File: src/rtl/multicycle_datapath.sv
// Multicycle MIPS datapath with one unified memory port and a stall input.
// State: PC, IR, Data, A, B, ALUOut and the GPR file, all frozen while MemStall is high.
module multicycle_datapath #(
  parameter logic [31:0] RESET_PC = 32'h0000_0000,
  parameter int          NUM_REGS = 32,
  parameter bit          ZERO_REG = 1'b1
) (
  input  logic        CLK,
  input  logic        Reset,
  input  logic        MemStall,
  input  logic        IorD,
  input  logic        IRWrite,
  input  logic        PCWrite,
  input  logic        Branch,
  input  logic        BranchNE,
  input  logic        ALUSrcA,
  input  logic [1:0]  ALUSrcB,
  input  logic [2:0]  ALUControl,
  input  logic [1:0]  PCSrc,
  input  logic        RegDst,
  input  logic        MemtoReg,
  input  logic        RegWrite,
  input  logic [31:0] ReadData,
  output logic [31:0] Adr,
  output logic [31:0] WriteData,
  output logic [31:0] Instr,
  output logic        Zero
);

  logic [31:0] pc_q, ir_q, data_q, a_q, b_q, aluout_q;
  logic [31:0] pc_d, ir_d;
  logic [31:0] rf_q [NUM_REGS];
  logic [NUM_REGS-1:0] rf_we;

  logic [31:0] sign_imm, jump_target, src_a, src_b, alu_result, pc_target, result;
  logic [31:0] rd1, rd2;
  logic [4:0]  write_reg;
  logic        pc_en;

  assign sign_imm    = {{16{ir_q[15]}}, ir_q[15:0]};
  assign jump_target = {pc_q[31:28], ir_q[25:0], 2'b00};
  assign write_reg   = RegDst ? ir_q[15:11] : ir_q[20:16];
  assign result      = MemtoReg ? data_q : aluout_q;

  // Unimplemented indices fall through to 0; r0 is forced to 0 when hardwired.
  always_comb begin
    rd1 = '0;
    rd2 = '0;
    for (int i = 0; i < NUM_REGS; i++) begin
      if (ir_q[25:21] == 5'(i)) rd1 = rf_q[i];
      if (ir_q[20:16] == 5'(i)) rd2 = rf_q[i];
    end
    if (ZERO_REG && ir_q[25:21] == 5'd0) rd1 = '0;
    if (ZERO_REG && ir_q[20:16] == 5'd0) rd2 = '0;
  end

  generate
    for (genvar gi = 0; gi < NUM_REGS; gi++) begin : g_rf_we
      assign rf_we[gi] = RegWrite && (write_reg == 5'(gi)) && !(ZERO_REG && gi == 0);
    end
  endgenerate

  assign src_a = ALUSrcA ? a_q : pc_q;

  always_comb begin
    src_b = b_q;
    case (ALUSrcB)
      2'b00:   src_b = b_q;
      2'b01:   src_b = 32'd4;
      2'b10:   src_b = sign_imm;
      default: src_b = {sign_imm[29:0], 2'b00};
    endcase
  end

  always_comb begin
    alu_result = '0;
    case (ALUControl)
      3'b010:  alu_result = src_a + src_b;
      3'b110:  alu_result = src_a - src_b;
      3'b000:  alu_result = src_a & src_b;
      3'b001:  alu_result = src_a | src_b;
      3'b111:  alu_result = {31'b0, $signed(src_a) < $signed(src_b)};
      default: alu_result = '0;
    endcase
  end

  assign Zero = (alu_result == 32'd0);

  always_comb begin
    pc_target = alu_result;
    case (PCSrc)
      2'b00:   pc_target = alu_result;
      2'b01:   pc_target = aluout_q;
      2'b10:   pc_target = jump_target;
      default: pc_target = a_q;
    endcase
  end

  assign pc_en = PCWrite | (Branch & Zero) | (BranchNE & ~Zero);
  assign pc_d  = pc_en ? pc_target : pc_q;
  assign ir_d  = IRWrite ? ReadData : ir_q;

  always_ff @(posedge CLK) begin
    if (Reset) begin
      pc_q     <= RESET_PC;
      ir_q     <= '0;
      data_q   <= '0;
      a_q      <= '0;
      b_q      <= '0;
      aluout_q <= '0;
      for (int i = 0; i < NUM_REGS; i++) rf_q[i] <= '0;
    end else if (!MemStall) begin
      pc_q     <= pc_d;
      ir_q     <= ir_d;
      data_q   <= ReadData;
      a_q      <= rd1;
      b_q      <= rd2;
      aluout_q <= alu_result;
      for (int i = 0; i < NUM_REGS; i++) begin
        if (rf_we[i]) rf_q[i] <= result;
      end
    end
  end

  assign Adr       = IorD ? aluout_q : pc_q;
  assign WriteData = b_q;
  assign Instr     = ir_q;

endmodule

File: config.mk
export PLATFORM = asap7
export DESIGN_NAME = multicycle_datapath
export DESIGN_NICKNAME = d
export VERILOG_FILES = /design/src/rtl/multicycle_datapath.sv
export SDC_FILE = /design/constraint.sdc
export NUM_CORES = 2
export LEC_CHECK = 0
export ABC_AREA = 1
export ABC_CLOCK_PERIOD_IN_PS = 2380
export BUFFER_PORTS_ARGS = -buffer_cell BUFx2_ASAP7_75t_R
export CORE_UTILIZATION = 65
export CORNER = TC
export CTS_BUF_LIST = BUFx16f_ASAP7_75t_R
export DETAILED_ROUTE_END_ITERATION = 7
export PLACE_DENSITY = 0.91
export SLEW_MARGIN = 20
export SYNTH_ARGS = -nofsm -noshare
export SYNTH_HDL_FRONTEND = slang
export SYNTH_SLANG_ARGS = --single-unit
File: constraint.sdc
# times in ps, capacitances in fF
create_clock -name CLK -period 2380 [get_ports CLK]
set_clock_uncertainty 15 [all_clocks]
set_input_delay 476 -clock CLK [delete_from_list [all_inputs] [get_ports CLK]]
set_output_delay 476 -clock CLK [all_outputs]
set_load 2 [all_outputs]
==> key figures <==
Yosys
  • Synthesized Nets: 8,677
  • Commonest register cell after synthesis: DFFHQNx1
  • Syn_area_per_cell: 0.118 µm²
  • Synth cell types: 46
  • Synthesized flop and latch total: 1,184
  • Cell count after synthesis: 8,622
  • Sequential fraction of the synthesis area: 33.9%
  • Yosys warnings: 1
  • Async SR Flop Fraction: 0%
  • Synth Cell Area: 1020 µm²

Global route
  • Pin count of the biggest net entering global routing: 179
  • Gr usage total: 19.7%
  • Top Usage Layer GRT: M2
  • First-pass GRT wire length: 42,100 µm
  • M3 track demand over resource: 39.8%
  • Number of global-route vias before repair: 70,800
  • M2 usage: 42.1%
  • M4 GRT Util: 7.57%
  • Overflow after GRT: 0

STA
  • Final period utilization: 75.1%
  • Endpoints failing setup: 0
  • RSZ-0062 raised after global routing: no
  • Least-Margin Pin Slew: 287 ps
  • Final setup TNS: 0 ps
  • Final min period: 1788 ps
  • Hold Fails Final Rpt: 0
  • Pins Over Slew Limit: 0
  • Slew headroom: 10.4%
  • Achievable Freq: 559 MHz

Critical path
  • CP Launch Type: input pin
  • Slowest stage cell on the critical path: NOR2x2
  • Critical path class: input pin to primary output
  • Setup slack, reg-to-reg: 1396 ps
  • Slowest stage delay, CP: 125 ps
  • Top Family by Delay on Critical Path: simple AND/OR/NAND/NOR gates
  • WP buf/inv: 4
  • Worst EP required: 1889 ps
  • Worst-path fanout max: 31
  • Critical-path cell list: BUFx2 > NOR2x2 > AOI22x1 > FAx1 > FAx1 > NAND3x1 > NAND2x1 > INVx1 > FAx1 > INVx1 > OAI21x1 > AO21x1 > AO21x1 > AO21x1 > XOR2x2 > AO21x1 > AOI21x1 > NAND2x1 > NOR2x1 > NAND2x1 > NOR3x1 > BUFx2
  • Most used cell, CP: AO21x1
  • Endpoint class of the critical path: primary output
  • Critical Path AT: 1297 ps

Routing
  • DRT Pass-1 Iters: 6
  • DRC errors left: 0
  • Post-route ant nets: 0
  • DR vias/cell: 9.53
  • Iteration-0 DRC Markers: 2,744
  • Final WL: 29,400 µm
  • Wire length per cell: 3.38 µm
  • Vias: 83,000

Power
  • PwrDens: 1260 nW/µm²
  • Lkg Pwr: 955 nW
  • Peak supply drop: 851 µV

Run
  • Max_cap viols: 1

Clocking
  • Clock Root Buffer: BUFx16f
  • Clock transition at the registers of the reported paths: 19 ps
  • CTS Buffer Depth: 3
  • CTS tree: built
  • Post_cts resized: 0
  • Clk sinks: 1,184
  • Setup Buffers After CTS: 0
  • Num CTS Buffers: 60
  • H-tree Lvls: 2
  • Post-CTS Hold Fix Bufs: 0
  • Worst skew pair latency: 101 ps

Floorplan
  • Die width: 41.6 µm
  • Die ar.: 1730 µm²
  • IO Pins: 148
  • Core area: 1560 µm²
  • Starting Density: 65.4%
  • Height of the chip: 41.6 µm
  • Row count: 146

Run status
  • Failing checks: capacitance limit
  • Status: finished with violations

Cells and area
  • Synthesis-to-layout area growth: 1.31%
  • Post-route insts no fill: 8,705
  • Share of cells above drive strength 1: 16.3%
  • Nets: 8,342
  • Ant. Diodes: 0
  • Commonest non-fill, non-tap cell in the layout: INVx1
  • Fillers: 6,968
  • Most frequent cells in the layout: INVx1, DFFHQNx1, NAND2x1

Placed design
  • Routability Congestion: 0.662
  • Port buffer count: 147
  • Placed cell count: 8,576
  • Detailed Place HPWL: 20,000 µm

Hold path
  • Hold WC Path Type: flip-flop to flip-flop
worst reg2reg max path: stages (launching register included):
cell and delay [ps]:
DFFHQNx1 70, INVx1 44, AOI22x1 41, FAx1 74, FAx1 52, NAND3x1 43
NAND2x1 20, INVx1 18, FAx1 26, INVx1 27, OAI21x1 17, AO21x1 31
AO21x1 33, AND2x2 26, AOI21x1 15, OAI21x1 13, OAI21x1 23, INVx1 15
OAI21x1 17, NOR2x1 29, NAND2x2 23, NOR3x2 19, NAND3x2 21, OAI21x1 14
OAI21x1 66, BUFx3 98, OAI21x1 57, AOI21x1 19
per-layer routing:
metal / vias to the layer above / wire length (µm)
M7: - / 41
M6: 14 / 55
M5: 66 / 1750
M4: 1382 / 6110
M3: 10200 / 13800
M2: 42800 / 7640
M1: 28500 / -
through the flow:
stage	cell area, µm²	worst slack [ps]	hold slack [ps]	util, %	total power, mW
finish	1030	592	43.8	66.3	1.31
global placement	998	619	43.3	64.1	0.891
detailed placement	1000	614	44.1	64.3	0.897
global route	1030	576	46.1	66.3	1.32
CTS	1030	613	44.0	66.0	1.29
floorplan	1020	809	41.4	-	0.862
flip-flops by register name, indices dropped and copies added (netlist names):
name       flops
WriteData     32
data_q        32
pc_q          32
aluout_q      32
a_q           32
Instr         32
rf_q         992
layout make-up:
| cell class | count | area [µm²] | share of cell area [%] |
|---|---|---|---|
| clock buffer | 65 | 20.8 | 2.02 |
| clock inverter | 49 | 5.58 | 0.541 |
| inverter | 1235 | 54.3 | 5.26 |
| multi-input combinational | 5514 | 568 | 55.0 |
| sequential | 1184 | 345 | 33.4 |
| tap | 366 | 10.7 | 1.03 |
| timing repair buffer | 292 | 28.2 | 2.73 |
cells by family after synthesis:
logic type      synth area share, %
compound gates                 27.6
xor+xnor                      0.851
fa+ha+maj                     0.222
buf+inv                        10.4
flops                          33.9
simple gates                   27.0
power by group:
part / leakage (nW) / switching [mW] / internal [mW] / total (mW)
Combinational: 653 / 0.155 / 0.0818 / 0.237
Sequential: 263 / 0.0237 / 0.625 / 0.649
Clock: 37.9 / 0.222 / 0.197 / 0.419
Total: 955 / 0.401 / 0.904 / 1.31
worst paths after layout:
| kind | end | cells after the start | startpoint |
|---|---|---|---|
| setup / recovery | Zero | 22 | ALUSrcB[1] |
| hold / removal | pc_q[2]$_SDFFE_PP0P_ | 1 | pc_q[2]$_SDFFE_PP0P_ |
| setup reg to reg | pc_q[10]$_SDFFE_PP0P_ | 27 | Instr[1]$_SDFFE_PP0P_ |
| hold reg to reg | pc_q[2]$_SDFFE_PP0P_ | 1 | pc_q[2]$_SDFFE_PP0P_ |
cell usage after synthesis (46+ instances only):
| cell | instances | area share (%) |
|---|---|---|
| AND2x2 | 289 | 2.5 |
| AND3x1 | 270 | 2.3 |
| AND5x1 | 84 | 0.96 |
| AO21x1 | 776 | 6.7 |
| AO32x1 | 551 | 6.3 |
| AOI21x1 | 231 | 2.6 |
| AOI22x1 | 120 | 1.7 |
| BUFx2 | 663 | 4.7 |
| DFFHQNx1 | 1184 | 34 |
| INVx1 | 1228 | 5.3 |
| NAND2x1 | 946 | 8.1 |
| NAND3x1 | 150 | 2.4 |
| NOR2x1 | 864 | 7.4 |
| NOR3x1 | 48 | 0.76 |
| OA211x2 | 195 | 2.2 |
| OA21x2 | 307 | 3.1 |
| OAI21x1 | 252 | 2.9 |
| OR3x1 | 46 | 0.39 |
| OR4x1 | 53 | 0.53 |
| XOR2x2 | 51 | 0.80 |
Note: power is estimated with default switching activity, not from simulation.
